File: config.mk
export PLATFORM = ihp-sg13g2
export DESIGN_NAME = pwm_capture
export DESIGN_NICKNAME = d
export VERILOG_FILES = /design/src/rtl/pwm_pkg.sv /design/src/rtl/pwm_sync_edge.sv /design/src/rtl/pwm_capture.sv
export SDC_FILE = /design/constraint.sdc
export NUM_CORES = 1
export LEC_CHECK = 0
export BUFFER_PORTS_ARGS = -buffer_cell sg13g2_buf_2
export CAP_MARGIN = 20
export CORE_MARGIN = 20
export CORE_UTILIZATION = 55
export CTS_BUF_LIST = sg13g2_buf_8
export DETAILED_ROUTE_END_ITERATION = 8
export PLACE_DENSITY = 0.78
export RECOVER_POWER = 50
export SLEW_MARGIN = 15
export SYNTH_ARGS = -nofsm -noshare
export SYNTH_HDL_FRONTEND = slang
export SYNTH_SLANG_ARGS = --single-unit
File: constraint.sdc
create_clock -name sys_clk -period 2.25 [get_ports sys_clk]
set_clock_uncertainty 0.05 [all_clocks]
set_input_delay 0.45 -clock sys_clk [delete_from_list [all_inputs] [get_ports sys_clk]]
set_output_delay 0.45 -clock sys_clk [all_outputs]
set_load 0.03 [all_outputs]
File: src/rtl/pwm_pkg.sv
// Shared types and constants for the PWM generator/capture blocks.
package pwm_pkg;

    typedef enum logic [1:0] {
        IDLE = 2'd0,
        ARM  = 2'd1,
        MEAS = 2'd2
    } pwm_state_t;

    localparam int COUNT_SIZE_DEF = 16;

    function automatic logic [31:0] max_count(input int width);
        return (32'd1 << width) - 32'd1;
    endfunction

endpackage

File: src/rtl/pwm_sync_edge.sv
// Two-flop synchronizer plus history flop; reports synchronized level and edges.
module pwm_sync_edge (
    input  logic sys_clk,
    input  logic rst,
    input  logic async_in,
    output logic level,
    output logic rise,
    output logic fall
);

    // [0] first sync stage, [1] synchronized level, [2] history
    logic [2:0] sync_q, sync_d;

    always_comb begin
        sync_d = {sync_q[1:0], async_in};
    end

    always_ff @(posedge sys_clk or posedge rst) begin
        if (rst) begin
            sync_q <= '0;
        end else begin
            sync_q <= sync_d;
        end
    end

    assign level = sync_q[1];
    assign rise  = sync_q[1] & ~sync_q[2];
    assign fall  = ~sync_q[1] & sync_q[2];

endmodule

File: src/rtl/pwm_capture.sv
// Measures period and high time of an external PWM input and publishes each
// completed period as a coherent {period, high} pair with valid/overrun status.
module pwm_capture
    import pwm_pkg::*;
#(
    parameter int COUNT_SIZE = COUNT_SIZE_DEF
) (
    input  logic                  sys_clk,
    input  logic                  rst,
    input  logic                  ena,
    input  logic                  use_sys,
    input  logic                  clk_in,
    input  logic                  pwm_in,
    input  logic                  rd,
    output logic [COUNT_SIZE-1:0] period_out,
    output logic [COUNT_SIZE-1:0] high_out,
    output logic                  sample_valid,
    output logic                  overrun,
    output logic                  stuck_high,
    output logic                  stuck_low
);

    localparam logic [COUNT_SIZE-1:0] MAX = COUNT_SIZE'(max_count(COUNT_SIZE));

    pwm_state_t            state_q, state_d;
    logic [COUNT_SIZE-1:0] cnt_q, cnt_d, hi_lat_q, hi_lat_d;
    logic [COUNT_SIZE-1:0] period_q, period_d, high_q, high_d;
    logic                  valid_q, valid_d, overrun_q, overrun_d;
    logic                  stuck_high_q, stuck_high_d, stuck_low_q, stuck_low_d;
    logic                  rd_q, rd_d;

    logic                  lvl, rise, fall, tick, rd_edge, publish;
    logic [COUNT_SIZE-1:0] cnt_inc;

    pwm_sync_edge u_sync (
        .sys_clk  (sys_clk),
        .rst      (rst),
        .async_in (pwm_in),
        .level    (lvl),
        .rise     (rise),
        .fall     (fall)
    );

    assign tick    = use_sys | clk_in;
    assign rd_edge = rd & ~rd_q;

    always_comb begin
        state_d      = state_q;
        cnt_d        = cnt_q;
        hi_lat_d     = hi_lat_q;
        period_d     = period_q;
        high_d       = high_q;
        valid_d      = valid_q;
        overrun_d    = overrun_q;
        stuck_high_d = stuck_high_q;
        stuck_low_d  = stuck_low_q;
        rd_d         = rd;
        publish      = 1'b0;
        cnt_inc      = (cnt_q == MAX) ? MAX : cnt_q + COUNT_SIZE'(tick);

        if (!ena) begin
            state_d  = IDLE;
            cnt_d    = '0;
            hi_lat_d = '0;
        end else begin
            case (state_q)
                IDLE: state_d = ARM;
                ARM, MEAS: begin
                    if (rise) begin
                        if (state_q == MEAS) begin
                            period_d = cnt_q;
                            high_d   = hi_lat_q;
                            publish  = 1'b1;
                        end
                        state_d      = MEAS;
                        cnt_d        = COUNT_SIZE'(tick);
                        stuck_high_d = 1'b0;
                        stuck_low_d  = 1'b0;
                    end else if (cnt_q == MAX && !fall) begin
                        // Input has not moved for a full counter span.
                        period_d     = MAX;
                        high_d       = lvl ? MAX : '0;
                        stuck_high_d = stuck_high_q | lvl;
                        stuck_low_d  = stuck_low_q | ~lvl;
                        publish      = 1'b1;
                        state_d      = ARM;
                        cnt_d        = '0;
                    end else begin
                        if (fall && state_q == MEAS) begin
                            hi_lat_d = cnt_q;
                        end
                        cnt_d = cnt_inc;
                    end
                end
                default: state_d = IDLE;
            endcase
        end

        // A read landing on the publish cycle acknowledges the old sample only.
        if (publish) begin
            valid_d   = 1'b1;
            overrun_d = rd_edge ? 1'b0 : (valid_q | overrun_q);
        end else if (rd_edge) begin
            valid_d   = 1'b0;
            overrun_d = 1'b0;
        end
    end

    always_ff @(posedge sys_clk or posedge rst) begin
        if (rst) begin
            state_q      <= IDLE;
            cnt_q        <= '0;
            hi_lat_q     <= '0;
            period_q     <= '0;
            high_q       <= '0;
            valid_q      <= 1'b0;
            overrun_q    <= 1'b0;
            stuck_high_q <= 1'b0;
            stuck_low_q  <= 1'b0;
            rd_q         <= 1'b0;
        end else begin
            state_q      <= state_d;
            cnt_q        <= cnt_d;
            hi_lat_q     <= hi_lat_d;
            period_q     <= period_d;
            high_q       <= high_d;
            valid_q      <= valid_d;
            overrun_q    <= overrun_d;
            stuck_high_q <= stuck_high_d;
            stuck_low_q  <= stuck_low_d;
            rd_q         <= rd_d;
        end
    end

    assign period_out   = period_q;
    assign high_out     = high_q;
    assign sample_valid = valid_q;
    assign overrun      = overrun_q;
    assign stuck_high   = stuck_high_q;
    assign stuck_low    = stuck_low_q;

endmodule
==> flow_summary.json, run 1 <==
{
  "total_power_uw": 3421,
  "violations": "fanout limit",
  "p_switching_uw": 695.0,
  "min_period_ns": 1.962,
  "rsz0062_at_grt": "no",
  "numClockSinks": 74,
  "critPathMaxFanout": 8,
  "rrSetupSlack_ns": 0.29,
  "grt_start_max_net_pins": 17,
  "period_share_pct": 87.19,
  "hold_violations": 0,
  "instances_no_fill": 449,
  "hp-class": "reg -> reg",
  "max_slew_margin_pct": 80.94,
  "hpwlAfterDp_mm": 8.470,
  "r2r_end": "high_out[7]",
  "worst_path_max_delay_cell": "nand4_1",
  "antenna_cells": 0,
  "drv_slew": 0,
  "globalplace.congestion": 0.4808,
  "h-tree-depth": 4,
  "whs_endpoint": "u_sync.sync_q[1]",
  "drt-total-wl_mm": 10.91,
  "ys_ff_latch": 74,
  "taps": 0,
  "arrival_ns": 2.02,
  "grt_pass1_wl_mm": 17.60,
  "p_per_area_mw_per_mm2": 467.2,
  "final_common_cell": "buf_1",
  "antenna_found_initial": 0,
  "pwr-share-comb_pct": 13.2,
  "postCtsSetupBuffers": 0,
  "fin_setup_tns_ns": 0,
  "nets": 452,
  "core_mm2": 0.01148,
  "cts_root_buf": "buf_8",
  "cts_made_buffers": 17,
  "yosysTopAreaCellShare_pct": 55.41,
  "pwr-share-clk_pct": 26.4,
  "path_clk_slew_ns": 0.03,
  "tightestPinTransition_ns": 0.4778,
  "drtIter0Drc": 150,
  "clk_latency_ns": 0.22,
  "dp.cells": 426,
  "ys.flop_type": "dfrbpq_1",
  "routed_via_density": 6.207,
  "p_leak_uw": 0.2954,
  "synth-seq-area-share_pct": 55.41,
  "crit_required_ns": 2.31,
  "drc_errors": 0,
  "portBuffers": 42,
  "layout-drive-gt1-share_pct": 7.350,
  "crit_type": "reg -> reg",
  "critPathCaptureType": "flip-flop",
  "dr.pass1.iters": 4,
  "grt_pass1_vias": 2913,
  "crit_path_start_kind": "flip-flop",
  "timing.critical_path.buf_inv": 2,
  "vias": 2787,
  "gr-total-overflow": 0,
  "cts.repair.resized": 0,
  "p_sw_share_pct": 20.32,
  "reg2reg_depth": 7,
  "status": "finished, violations left",
  "worstPathCellList": "nand4_1, nor4_2, nand2_2, a221oi_1, buf_2, buf_1, mux2_1",
  "internal-power_uw": 2726,
  "chipWidth_um": 149.1,
  "final_cell_mix": "buf_1 (76), dfrbpq_1 (74), o21ai_1 (48), inv_1 (39), nand2_1 (34)",
  "area_growth_pct": 11.92,
  "die-height_um": 149.1,
  "crit_path_max_incr_delay_ns": 0.30,
  "routedWlPerCell_um": 24.30,
  "die_area_mm2": 0.02222,
  "worst_ir_drop_vdd_uv": 4240,
  "sequentialPowerShare_pct": 60.3,
  "postSynthCellCount": 362,
  "initial_core_util_pct": 56.98,
  "reg2reg_from": "cnt_q[6]",
  "syn_area_per_cell_um2": 18.07,
  "core.rowCount": 28,
  "min_path_cells": 0,
  "setup_viol": 0,
  "syn_area_mm2": 0.006543,
  "track_usage_pct": 7.147,
  "worst_hold_slack_ns": 0.1459,
  "ioPinCount": 43,
  "yosysWarningCount": 1,
  "drv_fanout": 1,
  "cp_top_family": "simple AND/OR/NAND/NOR gates",
  "drv_cap": 0,
  "postCtsHoldBufs": 0,
  "synth.distinct_cells": 32,
  "min-delay-start": "u_sync.sync_q[0]",
  "clk_path_buf_depth": 2,
  "yosysTopAreaCell": "dfrbpq_1",
  "yosys-top-cells-area": "dfrbpq_1 (55%), mux2_1 (8.9%), o21ai_1 (6.7%)",
  "cts_tree": "built",
  "ant_nets": 0,
  "fmax_ghz": 0.5097,
  "syn_nets": 369
}
## Yosys cell counts (2+ instances only)
cell / n
nand3b_1: 2
nor2_1: 12
nor3_1: 7
buf_16: 3
o21ai_1: 48
mux2_1: 32
or3_1: 2
a21oi_1: 30
a22oi_1: 3
and2_1: 9
nand3_1: 8
buf_1: 15
mux2_2: 4
inv_1: 33
nand2b_1: 21
nand2_1: 34
nand4_1: 2
nor4_1: 4
or2_1: 5
dfrbpq_1: 74
nor2b_1: 3
## sequential cells by signal, summed over array words and instances, names as in the netlist
signal,cells
state_q,2
stuck_high,1
u_sync.sync_q,3
stuck_low,1
rd_q,1
sample_valid,1
overrun,1
cnt_q,16
period_out,16
hi_lat_q,16
high_out,16
## area by class of cell
class / instances / area (um^2)
clock inverters: 6 / 32.66
multi-input cells: 235 / 2460
fillers: 595 / 4159
flip-flops and latches: 74 / 3625
inverters: 33 / 179.6
clock buffers: 17 / 401.0
repair buffers: 84 / 624.2
## worst max-delay path by stage
stage	startpoint	to	depth (start not counted)
after global routing	cnt_q[6]	high_out[5]	7
after detailed placement	cnt_q[6]	high_out[7]	7
after floorplan	rst	cnt_q[0]	1
final	cnt_q[6]	high_out[7]	7
after CTS	cnt_q[6]	high_out[7]	7
after global placement	cnt_q[6]	high_out[5]	7
## routing by layer
metal | vias up | track usage [%] | wire length [um]
Metal5 | - | 0 | 0
Metal4 | 0 | 0.4437 | 444
Metal3 | 77 | 11.46 | 4977
Metal2 | 1264 | 17.45 | 5491
Metal1 | 1446 | - | -
## stage by stage
| step | instance area, um^2 | setup WS [ns] | utilization [%] |
|---|---|---|---|
| floorplan | 6543 | 0.2543 | - |
| global placement | 6958 | 0.4217 | 60.60 |
| detailed placement | 6958 | 0.3297 | 60.60 |
| CTS | 7392 | 0.3216 | 64.38 |
| global route | 7323 | 0.1806 | 63.78 |
| finish | 7323 | 0.2882 | 63.78 |
## power groups by stage
stage                     clock network (uW)  logic [uW]  registers, uW
after CTS                                925         500           2070
after global routing                     974         491           2080
after detailed placement                   0         499           2080
after global placement                     0         492           2080
after floorplan                            0         171           2230
final                                    904         453           2060
## cell families after synthesis
group | after synthesis | share of synthesized area [%]
multiplexers | 36 | 10.09
flip-flops | 74 | 55.41
XOR/XNOR | 2 | 0.4437
AO/OA/AOI/OAI | 83 | 11.73
buffers and inverters | 53 | 6.988
AND/OR/NAND/NOR | 114 | 15.34
No activity file was read; power rests on OpenSTA's default activity.
==> run 2: changes to the inputs <==
HOLD_SLACK_MARGIN = 0.03   (was unset)
RECOVER_POWER = 100   (was 50)
==> flow_summary.json, run 2 (synthesized netlist as in run 1, its figures left out) <==
{
  "clk_path_buf_depth": 2,
  "postCtsHoldBufs": 0,
  "hp-class": "reg -> reg",
  "tightestPinTransition_ns": 0.4887,
  "grt_start_max_net_pins": 17,
  "portBuffers": 42,
  "status": "finished, violations left",
  "total_power_uw": 3420,
  "arrival_ns": 2.08,
  "postCtsSetupBuffers": 0,
  "initial_core_util_pct": 56.98,
  "critPathMaxFanout": 8,
  "min_period_ns": 2.020,
  "path_clk_slew_ns": 0.03,
  "ioPinCount": 43,
  "die-height_um": 149.1,
  "crit_path_start_kind": "flip-flop",
  "hpwlAfterDp_mm": 8.470,
  "h-tree-depth": 4,
  "routedWlPerCell_um": 24.38,
  "hold_violations": 0,
  "nets": 452,
  "core.rowCount": 28,
  "cts_made_buffers": 17,
  "routed_via_density": 6.232,
  "wl_metal4_um": 479,
  "taps": 0,
  "drtIter0Drc": 143,
  "detail_route.wirelength.metal2_mm": 5.499,
  "chipWidth_um": 149.1,
  "final_common_cell": "buf_1",
  "antenna_cells": 0,
  "violations": "fanout limit",
  "cts_root_buf": "buf_8",
  "area_growth_pct": 11.73,
  "numClockSinks": 74,
  "rsz0062_at_grt": "no",
  "dr.pass1.iters": 4,
  "antenna_found_initial": 0,
  "p_leak_uw": 0.2954,
  "fmax_ghz": 0.4950,
  "drv_fanout": 1,
  "max_slew_margin_pct": 80.51,
  "worst_hold_slack_ns": 0.1459,
  "ant_nets": 0,
  "fin_setup_tns_ns": 0,
  "grt_pass1_vias": 2913,
  "route.metal3.wl_mm": 4.956,
  "drt-total-wl_mm": 10.95,
  "p_per_area_mw_per_mm2": 467.9,
  "gr-total-overflow": 0,
  "drv_cap": 0,
  "final_cell_mix": "buf_1 (79), dfrbpq_1 (74), o21ai_1 (48), inv_1 (39), nand2_1 (34)",
  "grt_pass1_wl_mm": 17.60,
  "vias": 2798,
  "worst_ir_drop_vdd_uv": 4224,
  "crit_required_ns": 2.31,
  "cts.repair.resized": 0,
  "dpl_worst_slack_ns": 0.3297,
  "cts_tree": "built",
  "drv_slew": 0,
  "period_share_pct": 89.79,
  "seq_area_mm2": 0.003625,
  "crit_type": "reg -> reg",
  "clk_latency_ns": 0.22,
  "layout-drive-gt1-share_pct": 6.459,
  "setup_viol": 0,
  "critPathCaptureType": "flip-flop",
  "multi_input_area_mm2": 0.002453,
  "core_mm2": 0.01148,
  "track_usage_pct": 7.147,
  "die_area_mm2": 0.02222,
  "fin_ws_ns": 0.2296,
  "globalplace.congestion": 0.4808,
  "fillers": 599,
  "drc_errors": 0
}
-- run 2: cell types whose count changed in the layout (fill, tap and decap cells not counted) --
| cell | delta |
|---|---|
| buf_1 | +3 |
| nor3_1 | +1 |
| buf_2 | -3 |
| nor3_2 | -1 |
-- run 2: worst max-delay path, cell delays in order (launching register included) --
cell and delay (ns):
dfrbpq_1 0.24, nand4_1 0.31, nor4_2 0.29, nand2_2 0.11, a221oi_1 0.20, buf_1 0.24
buf_1 0.25, mux2_1 0.21
-- run 2: routing by layer --
layer,GRT usage (%),part of all wire (%),vias to the layer above
Metal1,-,-,1447
Metal2,17.45,50,1261
Metal3,11.46,45,84
Metal4,0.4437,4.4,6
Metal5,0,0.11,-
-- run 2: final timing paths --
kind                                   from  slack (ns)  cells past startpoint          endpoint
max in group asynchronous               rst        1.11                      4         stuck_low
setup reg to reg                   cnt_q[6]        0.23                      7       high_out[7]
hold / removal             u_sync.sync_q[0]        0.15                      0  u_sync.sync_q[1]
hold reg to reg            u_sync.sync_q[0]        0.15                      0  u_sync.sync_q[1]
min in group asynchronous               rst        0.53                      2       high_out[8]
setup / recovery                   cnt_q[6]        0.23                      7       high_out[7]
-- run 2: final cells by class --
| class | instances | area share [%] |
|---|---|---|
| inverter | 33 | 2.457 |
| sequential | 74 | 49.59 |
| clock buffer | 17 | 5.485 |
| timing repair buffer | 84 | 8.464 |
| multi-input combinational | 235 | 33.56 |
| clock inverter | 6 | 0.4468 |
-- run 2: power by group --
part           switching [uW]  internal (uW)
Sequential               59.5           2000
Combinational             288            164
Clock                     347            557
Total                     695           2730
-- run 2: metrics by stage --
| step | area (um^2) | instances | utilization (%) |
|---|---|---|---|
| final | 7310 | 449 | 63.67 |
| after global routing | 7310 | 449 | 63.67 |
| after CTS | 7392 | 449 | 64.38 |
| after detailed placement | 6958 | 426 | 60.60 |
| after global placement | 6958 | 426 | 60.60 |
| after floorplan | 6543 | 362 | - |
==> run 3: changes to the inputs <==
--- a/config.mk
+++ b/config.mk
@@ -13,2 +13,3 @@
 export DETAILED_ROUTE_END_ITERATION = 8
+export GPL_TIMING_DRIVEN = 0
 export HOLD_SLACK_MARGIN = 0.03
--- a/constraint.sdc
+++ b/constraint.sdc
@@ -4,2 +4,2 @@
 set_output_delay 0.45 -clock sys_clk [all_outputs]
-set_load 0.03 [all_outputs]
+set_load 0.05 [all_outputs]
==> flow_summary.json, run 3 (synthesized netlist as in run 1, its figures left out) <==
{
  "hpwlAfterDp_mm": 9.096,
  "globalplace.congestion": 0.4806,
  "endpoint": "high_out[13]",
  "max_slew_margin_pct": 81.96,
  "status": "finished, violations left",
  "numClockSinks": 74,
  "core_mm2": 0.01148,
  "layout-drive-gt1-share_pct": 6.739,
  "p_switching_uw": 824.6,
  "fin_ws_ns": 0.1910,
  "drv_fanout": 1,
  "sequentialPowerShare_pct": 57.9,
  "final_cell_mix": "buf_1 (87), dfrbpq_1 (74), o21ai_1 (48), inv_1 (39), nand2_1 (35)",
  "cts.repair.resized": 0,
  "arrival_ns": 2.12,
  "fillers": 571,
  "routedWlPerCell_um": 25.56,
  "drv_cap": 0,
  "r2r_end": "high_out[13]",
  "final_common_cell": "buf_1",
  "worst_ir_drop_vdd_uv": 3125,
  "ioPinCount": 43,
  "p_per_area_mw_per_mm2": 473.5,
  "wl_metal4_um": 727,
  "total_power_uw": 3558,
  "drv_slew": 0,
  "core.rowCount": 28,
  "die-height_um": 149.1,
  "pwr-share-clk_pct": 25.5,
  "dpl_worst_slack_ns": 0.2594,
  "initial_core_util_pct": 56.98,
  "vias": 2882,
  "internal-power_uw": 2734,
  "path_clk_slew_ns": 0.03,
  "pwr-share-comb_pct": 16.6,
  "period_share_pct": 91.51,
  "dp.cells": 437,
  "area_growth_pct": 14.86,
  "crit_path_start_kind": "flip-flop",
  "multi_input_area_mm2": 0.002449,
  "antenna_found_initial": 0,
  "worst_path_max_delay_cell": "nand4_1",
  "drc_errors": 0,
  "tightestPinTransition_ns": 0.4524,
  "ant_nets": 0,
  "clk_latency_ns": 0.23,
  "grt_start_max_net_pins": 17,
  "rsz0062_at_grt": "no",
  "nets": 463,
  "cts_root_buf": "buf_8",
  "detail_route.wirelength.metal2_mm": 6.048,
  "drt-total-wl_mm": 11.76,
  "hp-class": "reg -> reg",
  "setup_viol": 0,
  "h-tree-depth": 4,
  "critPathCaptureType": "flip-flop",
  "postCtsSetupBuffers": 0,
  "p_sw_share_pct": 23.17,
  "fmax_ghz": 0.4857,
  "reg2reg_from": "cnt_q[6]",
  "die_area_mm2": 0.02222,
  "chipWidth_um": 149.1,
  "instances_no_fill": 460,
  "crit_required_ns": 2.31,
  "grt_pass1_wl_mm": 18.10,
  "timing.critical_path.buf_inv": 3,
  "clk_path_buf_depth": 2,
  "min_period_ns": 2.059,
  "drtIter0Drc": 174,
  "rrSetupSlack_ns": 0.19,
  "grt_pass1_vias": 2846,
  "reg2reg_depth": 8,
  "crit_type": "reg -> reg",
  "cts_tree": "built",
  "p_leak_uw": 0.2913,
  "gr-total-overflow": 0,
  "critPathMaxFanout": 8,
  "cts_made_buffers": 17,
  "dr.pass1.iters": 4,
  "routed_via_density": 6.265,
  "seq_area_mm2": 0.003625,
  "cp_top_family": "simple AND/OR/NAND/NOR gates",
  "postCtsHoldBufs": 0,
  "fin_setup_tns_ns": 0,
  "crit_path_start": "cnt_q[6]",
  "crit_path_max_incr_delay_ns": 0.29,
  "track_usage_pct": 7.454,
  "hold_violations": 0,
  "taps": 0,
  "violations": "fanout limit",
  "route.metal3.wl_mm": 4.982,
  "portBuffers": 42,
  "worstPathCellList": "nand4_1, nor4_2, nand2_1, a221oi_1, buf_8, buf_16, buf_1, mux2_1",
  "cp.depth": 8,
  "antenna_cells": 0
}
-- run 3: worst register-to-register path: stages, from the launching register on --
cell	delay, ns
dfrbpq_1	0.24
nand4_1	0.29
nor4_2	0.28
nand2_1	0.16
a221oi_1	0.25
buf_8	0.16
buf_16	0.09
buf_1	0.21
mux2_1	0.22
-- run 3: cell type report --
| type | instances | share of cell area (%) |
|---|---|---|
| Clock inverter | 6 | 0.4346 |
| Buffer | 20 | 3.670 |
| Sequential cell | 74 | 48.24 |
| Clock buffer | 17 | 5.336 |
| Inverter | 33 | 2.390 |
| Timing Repair Buffer | 75 | 7.339 |
| Multi-Input combinational cell | 235 | 32.59 |
-- run 3: how the worst min path moves through the flow --
stage / start / to / slack [ns] / cells after the start
after floorplan: u_sync.sync_q[0] / u_sync.sync_q[1] / 0.13 / 0
after global placement: u_sync.sync_q[0] / u_sync.sync_q[1] / 0.13 / 0
final: u_sync.sync_q[0] / u_sync.sync_q[1] / 0.14 / 0
after detailed placement: u_sync.sync_q[0] / u_sync.sync_q[1] / 0.14 / 0
after global routing: u_sync.sync_q[0] / u_sync.sync_q[1] / 0.16 / 0
after CTS: u_sync.sync_q[0] / u_sync.sync_q[1] / 0.14 / 0
-- run 3: through the flow --
stage	util, %	instance area, um^2	hold WS, ns
after detailed placement	62.39	7163	0.1366
after global placement	60.30	6924	0.1345
after floorplan	-	6543	0.1336
after global routing	65.46	7515	0.1568
final	65.46	7515	0.1431
after CTS	66.17	7597	0.1449
-- run 3: power groups by stage --
stage                     Sequential (uW)  Clock [uW]  Combinational [uW]
final                                2060         907                 591
after global routing                 2070         969                 630
after CTS                            2070         923                 640
after detailed placement             2080           0                 635
after global placement               2080           0                 616
after floorplan                      2350           0                 171
-- run 3: per-layer routing --
layer	GRT usage [%]	share of wire, %	vias up
Metal1	-	-	1476
Metal2	19.27	51	1309
Metal3	11.17	42	97
Metal4	0.4226	6.2	0
Metal5	0	0	-
